[src/rtl/simd_seq_pkg.sv]
// Shared types and defaults for the SIMD MAC job sequencer.
//   seq_state_e  : sequencer FSM state encoding
//   SEQ_LEN_W    : default width of the job length K
//   SEQ_MAC_LAT  : default MAC pipeline latency after the last operand beat
//   SEQ_CNT_W    : default width of the performance counters
//   drain_cnt_w  : width needed by the drain down-counter for a given latency
package simd_seq_pkg;

  localparam int SEQ_LEN_W   = 16;
  localparam int SEQ_MAC_LAT = 1;
  localparam int SEQ_CNT_W   = 32;

  typedef enum logic [2:0] {
    ST_IDLE  = 3'd0,
    ST_CLEAR = 3'd1,
    ST_ACCUM = 3'd2,
    ST_DRAIN = 3'd3,
    ST_OUT   = 3'd4
  } seq_state_e;

  // The drain counter holds values 0..lat-1; keep at least one bit.
  function automatic int drain_cnt_w(input int lat);
    return (lat > 1) ? $clog2(lat) : 1;
  endfunction

endpackage

[src/rtl/simd_seq_sat_cnt.sv]
// Saturating event counter with synchronous clear.
//   clk   in  1  clock
//   rst   in  1  asynchronous reset, active-high, zeroes the count
//   clr   in  1  synchronous clear, has priority over inc
//   inc   in  1  count one event this cycle
//   count out W  current count, sticks at all-ones instead of wrapping
module simd_seq_sat_cnt
  import simd_seq_pkg::*;
#(
  parameter int W = SEQ_CNT_W
) (
  input  logic         clk,
  input  logic         rst,
  input  logic         clr,
  input  logic         inc,
  output logic [W-1:0] count
);

  always_ff @(posedge clk or posedge rst) begin
    if (rst) begin
      count <= '0;
    end else if (clr) begin
      count <= '0;
    end else if (inc && (count != {W{1'b1}})) begin
      count <= count + W'(1);
    end
  end

endmodule

[src/rtl/simd_mac_sequencer.sv]
// Job controller for the 64-lane SIMD MAC array. Takes a job (length K and an
// optional accumulator clear), clears the array if asked, streams K operand
// beats under valid/ready, waits out the MAC pipeline and then presents the
// result under valid/ready. Operand and result vectors never pass through here.
//
// Optional feature macro: SIMD_SEQ_PERF_EN adds the CNT_W parameter, the
// perf_clr input and the saturating perf_busy / perf_stall counters.
//
// Ports:
//   clk        in   1      clock
//   rst        in   1      asynchronous reset, active-high
//   cfg_valid  in   1      job request valid
//   cfg_ready  out  1      job request ready (IDLE only)
//   cfg_len    in   LEN_W  number of operand beats K
//   cfg_clr    in   1      clear accumulators before accumulating
//   in_valid   in   1      operand beat valid
//   in_ready   out  1      operand beat ready (ACCUM only)
//   arr_en     out  1      array accumulate enable
//   arr_clr    out  1      array accumulator clear
//   res_valid  out  1      array result final and stable
//   res_ready  in   1      consumer takes the result
//   busy       out  1      job in progress
//   done       out  1      registered pulse after the result handshake
//   perf_clr   in   1      (SIMD_SEQ_PERF_EN) clear both perf counters
//   perf_busy  out  CNT_W  (SIMD_SEQ_PERF_EN) cycles with busy=1
//   perf_stall out  CNT_W  (SIMD_SEQ_PERF_EN) ACCUM cycles without a beat
//
// State | meaning
// ------+---------------------------------------------------------------
// IDLE  | waiting for a job, cfg_ready high
// CLEAR | single cycle driving arr_clr
// ACCUM | accepting operand beats until K have been taken
// DRAIN | waiting MAC_LAT cycles for the array pipeline to settle
// OUT   | result presented, waiting for res_ready
module simd_mac_sequencer
  import simd_seq_pkg::*;
#(
  parameter int LEN_W   = SEQ_LEN_W,
`ifdef SIMD_SEQ_PERF_EN
  parameter int CNT_W   = SEQ_CNT_W,
`endif
  parameter int MAC_LAT = SEQ_MAC_LAT
) (
  input  logic             clk,
  input  logic             rst,
  input  logic             cfg_valid,
  output logic             cfg_ready,
  input  logic [LEN_W-1:0] cfg_len,
  input  logic             cfg_clr,
  input  logic             in_valid,
  output logic             in_ready,
  output logic             arr_en,
  output logic             arr_clr,
  output logic             res_valid,
  input  logic             res_ready,
  output logic             busy,
`ifdef SIMD_SEQ_PERF_EN
  input  logic             perf_clr,
  output logic [CNT_W-1:0] perf_busy,
  output logic [CNT_W-1:0] perf_stall,
`endif
  output logic             done
);

  // A latency below one is treated as one so the drain state always lasts
  // at least a cycle.
  localparam int LAT_EFF = (MAC_LAT < 1) ? 1 : MAC_LAT;
  localparam int DRAIN_W = drain_cnt_w(LAT_EFF);
  localparam logic [DRAIN_W-1:0] DRAIN_LOAD = DRAIN_W'(LAT_EFF - 1);

  seq_state_e         state_q;
  seq_state_e         state_d;
  logic [LEN_W-1:0]   len_q;
  logic [LEN_W-1:0]   beat_cnt;
  logic [DRAIN_W-1:0] drain_cnt;
  logic               beat_last;

  assign beat_last = (beat_cnt == (len_q - LEN_W'(1)));

  always_ff @(posedge clk or posedge rst) begin
    if (rst) begin
      state_q <= ST_IDLE;
    end else begin
      state_q <= state_d;
    end
  end

  always_comb begin
    state_d   = state_q;
    cfg_ready = 1'b0;
    in_ready  = 1'b0;
    arr_clr   = 1'b0;
    res_valid = 1'b0;
    case (state_q)
      ST_IDLE: begin
        cfg_ready = 1'b1;
        if (cfg_valid) begin
          if (cfg_clr) begin
            state_d = ST_CLEAR;
          end else if (cfg_len != '0) begin
            state_d = ST_ACCUM;
          end else begin
            state_d = ST_OUT;
          end
        end
      end
      ST_CLEAR: begin
        arr_clr = 1'b1;
        state_d = (len_q != '0) ? ST_ACCUM : ST_OUT;
      end
      ST_ACCUM: begin
        in_ready = 1'b1;
        if (in_valid && beat_last) begin
          state_d = ST_DRAIN;
        end
      end
      ST_DRAIN: begin
        if (drain_cnt == '0) begin
          state_d = ST_OUT;
        end
      end
      ST_OUT: begin
        res_valid = 1'b1;
        if (res_ready) begin
          state_d = ST_IDLE;
        end
      end
      default: begin
        state_d = ST_IDLE;
      end
    endcase
  end

  // arr_en only exists in ACCUM and arr_clr only in CLEAR, so they can
  // never overlap.
  assign arr_en = in_valid & in_ready;
  assign busy   = (state_q != ST_IDLE);

  always_ff @(posedge clk or posedge rst) begin
    if (rst) begin
      len_q     <= '0;
      beat_cnt  <= '0;
      drain_cnt <= '0;
      done      <= 1'b0;
    end else begin
      done <= (state_q == ST_OUT) && res_ready;
      if (cfg_valid && cfg_ready) begin
        len_q <= cfg_len;
      end
      if (arr_en) begin
        beat_cnt <= beat_last ? '0 : (beat_cnt + LEN_W'(1));
      end
      // Down-counter: preloaded outside DRAIN, terminal count at zero.
      if (state_q == ST_DRAIN) begin
        if (drain_cnt != '0) begin
          drain_cnt <= drain_cnt - DRAIN_W'(1);
        end
      end else begin
        drain_cnt <= DRAIN_LOAD;
      end
    end
  end

`ifdef SIMD_SEQ_PERF_EN
  logic stall_evt;
  assign stall_evt = (state_q == ST_ACCUM) && !in_valid;

  simd_seq_sat_cnt #(.W(CNT_W)) u_perf_busy (
    .clk   (clk),
    .rst   (rst),
    .clr   (perf_clr),
    .inc   (busy),
    .count (perf_busy)
  );

  simd_seq_sat_cnt #(.W(CNT_W)) u_perf_stall (
    .clk   (clk),
    .rst   (rst),
    .clr   (perf_clr),
    .inc   (stall_evt),
    .count (perf_stall)
  );
`endif

endmodule
[config.mk]
export PLATFORM = ihp-sg13g2
export DESIGN_NAME = simd_mac_sequencer
export DESIGN_NICKNAME = d
export VERILOG_FILES = /design/src/rtl/simd_seq_pkg.sv /design/src/rtl/simd_seq_sat_cnt.sv /design/src/rtl/simd_mac_sequencer.sv
export SDC_FILE = /design/constraint.sdc
export NUM_CORES = 1
export LEC_CHECK = 0
export BUFFER_PORTS_ARGS = -buffer_cell sg13g2_buf_2
export CORE_UTILIZATION = 58
export CTS_CLUSTER_DIAMETER = 120
export DETAILED_ROUTE_END_ITERATION = 10
export PLACE_DENSITY = 0.88
export SLEW_MARGIN = 30
export SYNTH_ARGS = -nofsm -noshare
export SYNTH_HDL_FRONTEND = slang
export SYNTH_HIERARCHICAL = 1
export SYNTH_SLANG_ARGS = --single-unit
export TNS_END_PERCENT = 20
[constraint.sdc]
create_clock -name clk -period 2.1 [get_ports clk]
set_input_delay 0.315 -clock clk [delete_from_list [all_inputs] [get_ports clk]]
set_output_delay 0.315 -clock clk [all_outputs]
set_load 0.005 [all_outputs]
[After elaboration in Yosys (flattened, before gate mapping)]
Index checks and enable logic that the tools add are counted.
Cells by class
  equal/unequal tests: 9
  reductions and logical operators: 8
  add/sub/neg operators: 3
  mux-type cells: 15
  bitwise logic cells: 1
Operator list (number)
  nonzero test 16 bit: 2
  two-way mux 3 bit: 7
  adder 16 x 1 -> 16 bit (second input constant): 1
  equality test 16 bit: 1
  two-way mux 16 bit: 1
  subtractor 16 x 1 -> 16 bit (second input constant): 1
  case mux 3 bit (5 select lines): 1
  != test 2 bit (second input constant): 4
  equality test 3 x 2 -> 1 bit (second input constant): 2
  two-way mux 1 bit: 6
  AND reduction 4 bit: 1
  equality test 3 x 1 -> 1 bit (second input constant): 1
  equality test 3 bit (second input constant): 1
  logical AND 1 bit: 3
  logical NOT 3 bit: 1
  nonzero test 3 bit: 1
  bitwise AND 1 bit: 1
  subtractor 1 bit (second input constant): 1
Storage, ports and cells
  logic and storage cells: 41
  output and inout port bits: 7
  register bits after elaboration: 37
  input bits: 22

[Longest topological paths before layout]
Gate-level depths: netlist of run 1.
  depth in word-level cells: 5
  gate-level depth with buffers: 8
  depth with buffers taken out: 7

[Least setup slack after synthesis of run 1]
No wires, ideal clock.
  path type: register to register
  start: register len_q[0]
  end: register beat_cnt[8]
  cell stages (with the launch flop): 9
  data arrival time: 1.435 ns
  buffers on the path: 1
  period minus slack after synthesis: 1.555 ns
  setup time: 0.120 ns
  setup slack: 0.545 ns
  data required time: 1.980 ns
  cell sequence: dfrbpq_1 > nor3_2 > nand3_1 > or4_1 > xnor2_1 > or4_1 > nor4_2 > buf_8 > nor2_1
Between the ends
  longest elaborated chain between the ends: 3
Ends and longest elaborated chain
  from (decl): line simd_mac_sequencer.sv:73  | logic [LEN_W-1:0] len_q;
  from (signal assigned): line simd_mac_sequencer.sv:148  | len_q <= cfg_len;
  subtractor 16 x 1 -> 16 bit: line simd_mac_sequencer.sv:78  | assign beat_last = (beat_cnt == (len_q - LEN_W'(1)));
  equality test 16 bit: line simd_mac_sequencer.sv:78
  two-way mux 16 bit: line simd_mac_sequencer.sv:151  | beat_cnt <= beat_last ? '0 : (beat_cnt + LEN_W'(1));
  to (signal assigned): line simd_mac_sequencer.sv:151
  to (decl): line simd_mac_sequencer.sv:74  | logic [LEN_W-1:0] beat_cnt;
No other way between the ends.
A chain may end at the register's enable or synchronous reset.

[Worst setup path after layout of run 1]
  start: register len_q[0]
  end: register beat_cnt[3]
The elaborated chain is that of the path after synthesis.

==> results.py, run 1 <==
metrics = {
    "sta": {
        "fin_crit_sh": 0.825,
        "rsz0062_at_grt": "false",
        "finalCriticalPeriod_ns": 1.73,
        "drv_fanout": 0,
        "max_slew.worst_pin.slew_ns": 0.374,
        "skew_ns": 0.00656,
        "max_freq_mhz": 577,
        "slew_violations": 0,
        "slew_headroom": 0.851,
        "setup_violations": 0,
        "hold_viol": 0,
        "tns_ns": 0,
    },
    "placed_design": {
        "place_area_um2": 4040,
        "gp_congestion": 0.477,
        "place_hpwl_mm": 4.99,
        "portBuffers": 28,
        "placed_cells": 248,
    },
    "drt": {
        "postRouteAntennaNets": 0,
        "wl_metal3_mm": 2.49,
        "firstDrtPassIters": 4,
        "drc": 0,
        "metal4_length_um": 238,
        "drt-initial-drc-count": 87,
        "vias_per_cell": 6.31,
        "wl_metal2_mm": 3.56,
        "wire_per_inst_um": 24.1,
        "totalWireLength_mm": 6.29,
        "via_count": 1647,
    },
    "final_layout": {
        "area_delta_synth_final_pct": 11.8,
        "finalNonFillerCells": 261,
        "fillCellCount": 294,
        "num-nets-final": 281,
        "postLayoutCoreUtil": 0.695,
        "layout_commonest_cell": "dfrbpq_1",
        "diodes": 0,
        "final_cell_area_um2": 4190,
        "final_cell_mix": "36 x dfrbpq_1, 28 x buf_2, 26 x nor2_1",
        "post_route_cells_drive_above_1_share": 0.176,
    },
    "power_and_ir_drop": {
        "p_sw_mw": 0.299,
        "cellPowerDensity_nw_per_um2": 377,
        "finalPower_mw": 1.58,
        "seq_power_share": 0.676,
        "p_int_mw": 1.28,
        "share_comb_of_total_power": 0.122,
        "p_leak_nw": 136,
        "ir_drop_v": 0.00285,
        "power_frac_clock": 0.202,
        "switching_share": 0.189,
    },
    "setup_path": {
        "cp.required_ns": 2.20,
        "worstSetupPathType": "reg2reg",
        "critPathLaunchType": "flip-flop",
        "worst_setup_path_end_kind": "flip-flop",
        "crit_fanout": 8,
        "worst-endpoint-arrival_ns": 1.83,
    },
    "floorplanning": {
        "die_area_um2": 13300,
        "floorplan.initialDensity": 0.622,
        "tapCellCount": 0,
        "io_pins": 29,
        "core_um2": 6020,
        "die_w_um": 115,
        "die_y_um": 115,
        "rows": 20,
    },
    "clocking": {
        "holdBufCountCts": 0,
        "h-tree-depth": 3,
        "cts-root-buf": "buf_4",
        "cts_inserted_buffers": 9,
        "clock_sinks": 36,
        "clock_latency_ns": 0.23,
        "post_cts_resize_count": 0,
        "clk_pin_slew_worst_paths_ns": 0.04,
        "cts_buffer_depth": 2,
        "postCtsSetupBuffers": 0,
        "cts_tree": "done",
    },
    "global_route": {
        "grt_max_degree": 9,
        "overflow": 0,
        "grt_use_metal2": 0.196,
        "grt-busiest-layer": "Metal2",
        "grt_pass1_wl_mm": 10.0,
        "grt_usage": 0.0685,
        "grt_use_metal4": 0,
        "grtUsagemetal3": 0.0914,
        "antenna_found_initial": 0,
        "grt_pass1_vias": 1595,
    },
    "synthesis": {
        "netlist_instances": 213,
        "ys_types": 32,
        "postSynthAreaPerCell_um2": 17.6,
        "ys_ff_latch": 36,
        "yosys_warnings": 3,
        "synth-seq-area-share": 0.470,
        "syn_area_um2": 3750,
        "synth_fp_nets": 235,
    },
    "outcome": {
        "status": "completed",
    },
    "min_path": {
        "holdCritPathClass": "in2reg",
    },
    "flow_run": {
        "maxCapViolCount": 0,
    },
}
==> synth_stat cells <==
cell / number / share of area
nor4_2: 1 / 0.0058
o21ai_1: 7 / 0.017
nor2b_1: 2 / 0.0048
nor2_1: 26 / 0.050
dfrbpq_1: 36 / 0.47
a21oi_1: 3 / 0.0073
or4_2: 1 / 0.0044
nand2b_1: 3 / 0.0073
nor2_2: 2 / 0.0058
and4_2: 1 / 0.0044
nor4_1: 11 / 0.032
mux2_2: 1 / 0.0053
nand4_1: 7 / 0.020
xnor2_1: 22 / 0.085
nand3b_1: 1 / 0.0034
buf_1: 1 / 0.0019
nor3_2: 1 / 0.0044
mux2_1: 18 / 0.087
nand3_1: 4 / 0.0097
buf_8: 1 / 0.0063
inv_1: 12 / 0.017
and2_1: 12 / 0.029
xor2_1: 9 / 0.035
a221oi_1: 3 / 0.012
or3_2: 2 / 0.0077
nand2_1: 12 / 0.023
and4_1: 3 / 0.012
and3_1: 1 / 0.0034
a21o_1: 1 / 0.0034
nor3_1: 6 / 0.015
or2_1: 1 / 0.0024
or4_1: 2 / 0.0077
==> worst max-delay path, stage by stage (launching register included) <==
cell and delay [ns]:
dfrbpq_1 0.24, nor3_2 0.17, nand3b_1 0.24, xnor2_1 0.13, nand4_1 0.15, or4_1 0.27, nor4_2 0.12, buf_1 0.21
nor2_1 0.08
==> worst paths after layout <==
path / startpoint / endpoint / slack (ns) / cells after the start
worst min register to register: state_q[2] / state_q[1] / 0.34 / 1
worst max register to register: len_q[0] / beat_cnt[3] / 0.37 / 8
worst min-delay path: res_ready / done / 0.25 / 2
min in group asynchronous: rst / beat_cnt[9] / 0.44 / 2
max in group asynchronous: rst / beat_cnt[3] / 1.17 / 4
worst max-delay path: len_q[0] / beat_cnt[3] / 0.37 / 8
==> sequential cells by signal, summed over array words and instances (netlist names) <==
name,count
done,1
beat_cnt,16
len_q,16
state_q,3
==> logic make-up (layout without fill, tap and decap cells) <==
family | Yosys count | count (layout) | synth area share
compound gates | 14 | 14 | 0.0392
xor+xnor | 31 | 31 | 0.120
mux | 19 | 19 | 0.0924
flops | 36 | 36 | 0.470
simple gates | 99 | 99 | 0.252
buf+inv | 14 | 62 | 0.0257
==> stage by stage <==
| stage | setup WS, ns | hold slack [ns] |
|---|---|---|
| 2_1_floorplan | 0.545 | 0.293 |
| 3_3_place_gp | 0.433 | 0.328 |
| 3_5_place_dp | 0.377 | 0.328 |
| 4_1_cts | 0.378 | 0.244 |
| 5_1_grt | 0.206 | 0.231 |
| 6_report | 0.367 | 0.253 |
==> cell type report <==
| class | count | area [um2] | share of cell area |
|---|---|---|---|
| clock buffers | 9 | 131 | 0.0312 |
| repair buffers | 37 | 319 | 0.0762 |
| multi-input cells | 163 | 1890 | 0.451 |
| inverters | 12 | 65.3 | 0.0156 |
| clock inverters | 4 | 21.8 | 0.00520 |
| flip-flops and latches | 36 | 1760 | 0.421 |
==> power groups by stage <==
stage	clock, mW	combinational [mW]	sequential, mW
global route	0.356	0.212	1.08
CTS	0.328	0.193	1.07
floorplan	0	0.149	1.06
finish	0.320	0.192	1.07
global placement	0	0.180	1.08
detailed placement	0	0.191	1.08
==> layer usage <==
metal / share of wire / vias to the layer above
Metal1: - / 869
Metal2: 0.57 / 734
Metal3: 0.40 / 44
Metal4: 0.038 / 0
Metal5: 0 / -
Power figures use the tool's default switching activity.
==> run 2, diff against run 1 <==
Settings changed: ABC_AREA from default to 1.
Clock period 2.1 ns to 1.7 ns, I/O delays scaled along.
==> results.py, run 2 <==
metrics = {
    "outcome": {
        "status": "finished with violations",
        "violations": "setup timing",
    },
    "power_and_ir_drop": {
        "ir_drop_v": 0.0127,
        "p_leak_nw": 124,
        "cellPowerDensity_nw_per_um2": 667,
    },
    "final_layout": {
        "layout_commonest_cell": "nand2_1",
        "area_delta_synth_final_pct": 21.3,
        "finalNonFillerCells": 337,
        "post_route_cells_drive_above_1_share": 0.237,
        "diodes": 0,
        "reg_top3": "beat_cnt (16), len_q (16), state_q (3)",
        "register_area_um2": 1770,
        "multi_input_area_um2": 1870,
        "fillCellCount": 251,
        "final_cell_mix": "43 x nand2_1, 36 x nor2_1, 35 x buf_2",
        "num-nets-final": 354,
    },
    "sta": {
        "max_slew.worst_pin.slew_ns": 0.215,
        "fin_crit_sh": 1.03,
        "slew_headroom": 0.914,
        "finalCriticalPeriod_ns": 1.75,
        "hold_viol": 0,
        "slew_violations": 0,
        "tns_ns": -0.664,
        "setup_violations": 16,
        "drv_fanout": 0,
        "rsz0062_at_grt": "true",
        "max_freq_mhz": 571,
        "skew_ns": 0.00666,
        "postLayoutSetupSlackWorst_ns": -0.0506,
    },
    "synthesis": {
        "netlist_instances": 260,
        "synth_fp_nets": 282,
        "synth_common_cells": "55 x nand2_1, 46 x nor2_1, 36 x dfrbpq_1",
        "muxShareOfSynthArea": 0.0442,
        "yosys_warnings": 3,
        "synth_top_area_share": 0.472,
        "synth_xor_xnor_area_share": 0.0583,
        "syn_area_um2": 3740,
        "postSynthAreaPerCell_um2": 14.4,
        "yosys.area.top_type": "dfrbpq_1",
        "yosys_most_used_dff": "dfrbpq_1",
        "synth.area.top_cells": "dfrbpq_1 47%, nand2_1 11%, nor2_1 8.9%, xnor2_1 4.7%, inv_1 4.1%",
        "synthSimpleGateAreaFrac": 0.339,
        "yosysMostFrequentCell": "nand2_1",
        "ys_types": 26,
        "ys_ff_latch": 36,
        "synth_compound_gate_area_share": 0.0354,
        "synth-seq-area-share": 0.472,
        "synth_comb_area_leader": "simple AND/OR/NAND/NOR gates",
    },
    "setup_path": {
        "worst-endpoint-arrival_ns": 1.86,
        "worstSetupPathType": "reg2reg",
        "slowest_stage": "dfrbpq_2",
        "cp_top_family": "simple AND/OR/NAND/NOR gates",
        "cp_cell_sequence": "nor2_2 -> nand4_1 -> buf_2 -> nor3_2 -> nand3_1 -> nor2_2 -> nand2_2 -> nand2_2 -> nand2_1 -> nand2b_1 -> nand2_1 -> nor2_2 -> nand3_1 -> nor2b_2 -> buf_8 -> nor3_1",
        "slowest_delay_ns": 0.19,
        "crit_fanout": 8,
        "critPathLaunchType": "flip-flop",
        "worst_setup_path_end_kind": "flip-flop",
        "cp.required_ns": 1.81,
        "crit_buf_inv": 2,
        "r2r_slack_ns": -0.05,
        "path_common_cell": "nor2_2",
    },
    "clocking": {
        "clk_pin_slew_worst_paths_ns": 0.04,
        "clock_sinks": 36,
        "cts_inserted_buffers": 9,
        "clock_latency_ns": 0.23,
        "cts-root-buf": "buf_4",
        "h-tree-depth": 3,
        "cts_buffer_depth": 2,
        "cts_tree": "done",
    },
    "global_route": {
        "grt_max_degree": 9,
        "antenna_found_initial": 0,
        "overflow": 0,
        "grt_pass1_vias": 1804,
        "grt_usage": 0.0687,
        "grt_pass1_wl_mm": 10.4,
    },
    "placed_design": {
        "place_hpwl_mm": 4.98,
        "portBuffers": 28,
        "placed_cells": 312,
        "gp_congestion": 0.529,
    },
    "floorplanning": {
        "rows": 20,
        "die_area_um2": 13300,
        "floorplan.initialDensity": 0.620,
        "tapCellCount": 0,
        "die_y_um": 115,
        "die_w_um": 115,
        "io_pins": 29,
        "core_um2": 6020,
    },
    "min_path": {
        "holdCritPathClass": "in2reg",
    },
    "drt": {
        "via_count": 1866,
        "drc": 0,
        "drt-initial-drc-count": 89,
        "totalWireLength_mm": 6.50,
        "vias_per_cell": 5.54,
        "wire_per_inst_um": 19.3,
        "firstDrtPassIters": 4,
        "postRouteAntennaNets": 0,
    },
    "flow_run": {
        "maxCapViolCount": 0,
    },
}
[run 2: cell types whose count changed in the layout (fill, tap and decap cells not counted), sizes merged, moves of 7 or more]
| cell | change |
|---|---|
| nor3 | +10 |
| xnor2 | -10 |
| and2 | -11 |
| nand2 | +44 |
| nor4 | -7 |
| inv | +16 |
| nand3 | +9 |
| nor2 | +21 |
| buf | +30 |
| mux2 | -10 |
[run 2: kinds of logic (layout without fill, tap and decap cells)]
logic type | count (synthesis) | in the layout
mux | 9 | 9
xor+xnor | 15 | 15
compound gates | 14 | 14
flops | 36 | 36
buf+inv | 31 | 108
simple gates | 155 | 155
[run 2: where the power goes]
part	switching, mW	internal [mW]
Sequential	0.160	1.53
Combinational	0.480	0.434
Clock	0.204	0.221
Total	0.844	2.18
[run 2: through the flow]
step                      area (um2)  utilization  power, mW  hold slack (ns)  setup slack [ns]
after floorplan                 3760            -       2.30            0.280           -0.0344
after global placement          4180        0.694       2.51            0.296            0.0487
after detailed placement        4180        0.694       2.56            0.303           -0.0336
after CTS                       4370        0.725       2.98            0.192           0.00497
after global routing            4530        0.753       3.20            0.179            -0.228
final                           4530        0.753       3.03            0.195           -0.0506
[run 2: area by class of cell]
cell class | count | area share
Clock inverter | 4 | 0.00480
Timing Repair Buffer | 64 | 0.125
Clock buffer | 12 | 0.0336
Inverter | 28 | 0.0340
Multi-Input combinational cell | 193 | 0.413
Sequential cell | 36 | 0.390
[run 2: path summary, 6_finish.rpt]
path,endpoint,cells after the start,startpoint
worst min-delay path,done,2,res_ready
max in group asynchronous,beat_cnt[8],4,rst
worst max-delay path,beat_cnt[0],16,len_q[1]
worst min register to register,len_q[4],2,len_q[4]
worst max register to register,beat_cnt[0],16,len_q[1]
min in group asynchronous,len_q[1],2,rst
[run 2: layer usage]
layer	routed length, um	global-route usage	vias to the layer above
Metal5	0	0	-
Metal4	195	0	0
Metal3	2760	0.103	37
Metal2	3540	0.183	815
Metal1	-	-	1014
[run 2: worst reg2reg max path, delay by kind of cell (launching register included)]
| kind | cells | stage delay (ns) |
|---|---|---|
| flip-flops | 1 | 0.19 |
| AND/OR/NAND/NOR | 14 | 1.22 |
| buffers and inverters | 2 | 0.23 |
[run 2: what timing repair did]
action	in CTS	in global routing
setup buffers	1	8
hold buffers	0	0
pin swaps	1	13
resized for setup	0	28
endpoints found under the setup margin	13	19
cloned	0	0
==> run 3, diff against run 2 <==
Settings changed: BUFFER_PORTS_ARGS -buffer_cell sg13g2_buf_2 to default, CORE_UTILIZATION 58 to 62, DONT_BUFFER_PORTS from default to 1, GPL_ROUTABILITY_DRIVEN from default to 0, PLACE_DENSITY 0.88 to 0.87.
==> results.py, run 3 (synthesized netlist as in run 2, its figures left out) <==
metrics = {
    "sta": {
        "fin_crit_sh": 1.02,
        "slew_headroom": 0.886,
        "rsz0062_at_grt": "true",
        "postLayoutSetupSlackWorst_ns": -0.0386,
        "max_freq_mhz": 575,
        "hold_viol": 0,
        "slew_violations": 0,
        "whs_ns": 0.132,
        "skew_ns": 0.00637,
        "max_slew.worst_pin.slew_ns": 0.287,
        "drv_fanout": 0,
        "setup_violations": 16,
        "finalCriticalPeriod_ns": 1.74,
    },
    "floorplanning": {
        "floorplan.initialDensity": 0.640,
        "die_area_um2": 12700,
        "die_y_um": 113,
        "die_w_um": 113,
        "io_pins": 29,
        "core_um2": 5840,
        "tapCellCount": 0,
        "rows": 20,
    },
    "global_route": {
        "grt_pass1_wl_mm": 9.73,
        "grt_max_degree": 9,
        "grt_pass1_vias": 1716,
        "antenna_found_initial": 0,
        "overflow": 0,
        "grt_usage": 0.0706,
    },
    "drt": {
        "wire_per_inst_um": 20.1,
        "totalWireLength_mm": 6.14,
        "drt-initial-drc-count": 101,
        "via_count": 1760,
        "firstDrtPassIters": 4,
        "postRouteAntennaNets": 0,
        "drc": 0,
        "vias_per_cell": 5.77,
    },
    "min_path": {
        "holdCritPathClass": "in2reg",
        "hold-path-cell-count": 1,
        "hold_end": "done",
        "hold_start": "res_ready",
    },
    "clocking": {
        "cts-root-buf": "buf_4",
        "cts_inserted_buffers": 9,
        "h-tree-depth": 3,
        "clock_sinks": 36,
        "holdBufCountCts": 0,
        "cts_tree": "done",
        "clock_latency_ns": 0.22,
        "clk_pin_slew_worst_paths_ns": 0.04,
        "cts_buffer_depth": 2,
    },
    "power_and_ir_drop": {
        "ir_drop_v": 0.0157,
        "cellPowerDensity_nw_per_um2": 698,
        "share_comb_of_total_power": 0.291,
        "seq_power_share": 0.568,
        "p_int_mw": 2.15,
        "power_frac_clock": 0.141,
        "switching_share": 0.278,
        "p_leak_nw": 120,
        "p_sw_mw": 0.830,
    },
    "setup_path": {
        "r2r_slack_ns": -0.04,
        "r2r_cells": 16,
        "crit_fanout": 8,
        "critPathLaunchType": "flip-flop",
        "timing.rr.start": "len_q[1]",
        "cp.required_ns": 1.80,
        "worstSetupPathType": "reg2reg",
        "worst_setup_path_end_kind": "flip-flop",
        "worst-endpoint-arrival_ns": 1.84,
        "worstReg2RegEnd": "beat_cnt[7]",
    },
    "final_layout": {
        "layout_commonest_cell": "nand2_1",
        "post_route_cells_drive_above_1_share": 0.190,
        "reg_top3": "beat_cnt (16), len_q (16), state_q (3)",
        "finalNonFillerCells": 305,
        "fillCellCount": 272,
        "num-nets-final": 322,
        "final_cell_mix": "39 x nand2_1, 37 x nor2_1, 33 x dfrbpq_1",
        "area_delta_synth_final_pct": 14.3,
        "diodes": 0,
    },
    "outcome": {
        "status": "finished with violations",
        "violations": "setup timing",
    },
    "placed_design": {
        "pre_cts_ws_ns": -0.0157,
        "placed_cells": 284,
        "portBuffers": 0,
        "place_hpwl_mm": 4.46,
    },
    "flow_run": {
        "maxCapViolCount": 0,
    },
}
## run 3: cell count changes in the layout (fill, tap and decap cells not counted), sizes merged
cell,previous run,this run
buf,76,44
## run 3: critical path, stage by stage, from the launching register on
cell,delay (ns)
dfrbpq_2,0.19
nor2_2,0.08
nand4_1,0.09
buf_2,0.11
nor3_2,0.12
buf_2,0.12
nand4_1,0.09
buf_2,0.12
nand3_1,0.06
nand2_2,0.06
nor2_2,0.06
nand2_2,0.06
nor2_2,0.06
nand3_1,0.13
nor2b_2,0.12
buf_8,0.11
nor3_1,0.04
## run 3: metrics by stage
stage | total power, mW | area, um2 | utilization | setup TNS (ns)
floorplan | 2.30 | 3760 | - | -0.319
global placement | 2.46 | 3920 | 0.671 | 0
detailed placement | 2.48 | 3920 | 0.671 | -0.125
CTS | 2.92 | 4100 | 0.702 | 0
global route | 3.16 | 4270 | 0.731 | -3.02
finish | 2.98 | 4270 | 0.731 | -0.526
## run 3: worst max path at each step
stage / from / slack (ns) / end / cells after the start
2_1_floorplan: len_q[1] / -0.03 / beat_cnt[10] / 15
3_3_place_gp: len_q[0] / 0.05 / beat_cnt[0] / 13
3_5_place_dp: len_q[0] / -0.02 / beat_cnt[7] / 14
4_1_cts: state_q[0] / 0.01 / beat_cnt[15] / 17
5_1_grt: len_q[1] / -0.17 / beat_cnt[7] / 16
6_report: len_q[1] / -0.04 / beat_cnt[7] / 16
## run 3: cell type report
type	instances	area (um2)	share of cell area
multi-input combinational	193	1900	0.444
sequential	36	1770	0.414
timing repair buffer	32	281	0.0658
clock buffer	12	152	0.0357
inverter	28	152	0.0357
clock inverter	4	21.8	0.00510
## run 3: repair_timing
action,CTS,global route
gates resized for setup,3,32
endpoints found under the setup margin,16,19
setup buffers,0,5
pin swaps,0,11
## run 3: layer usage
| layer | track usage | routed length, um |
|---|---|---|
| Metal5 | 0 | 0 |
| Metal4 | 0 | 162 |
| Metal3 | 0.117 | 2610 |
| Metal2 | 0.172 | 3370 |
## run 3: power by group through the flow
stage / clock, mW / sequential (mW) / combinational (mW)
global route: 0.461 / 1.72 / 0.978
finish: 0.420 / 1.69 / 0.869
floorplan: 0 / 1.66 / 0.638
global placement: 0 / 1.68 / 0.782
detailed placement: 0 / 1.68 / 0.800
CTS: 0.428 / 1.68 / 0.816
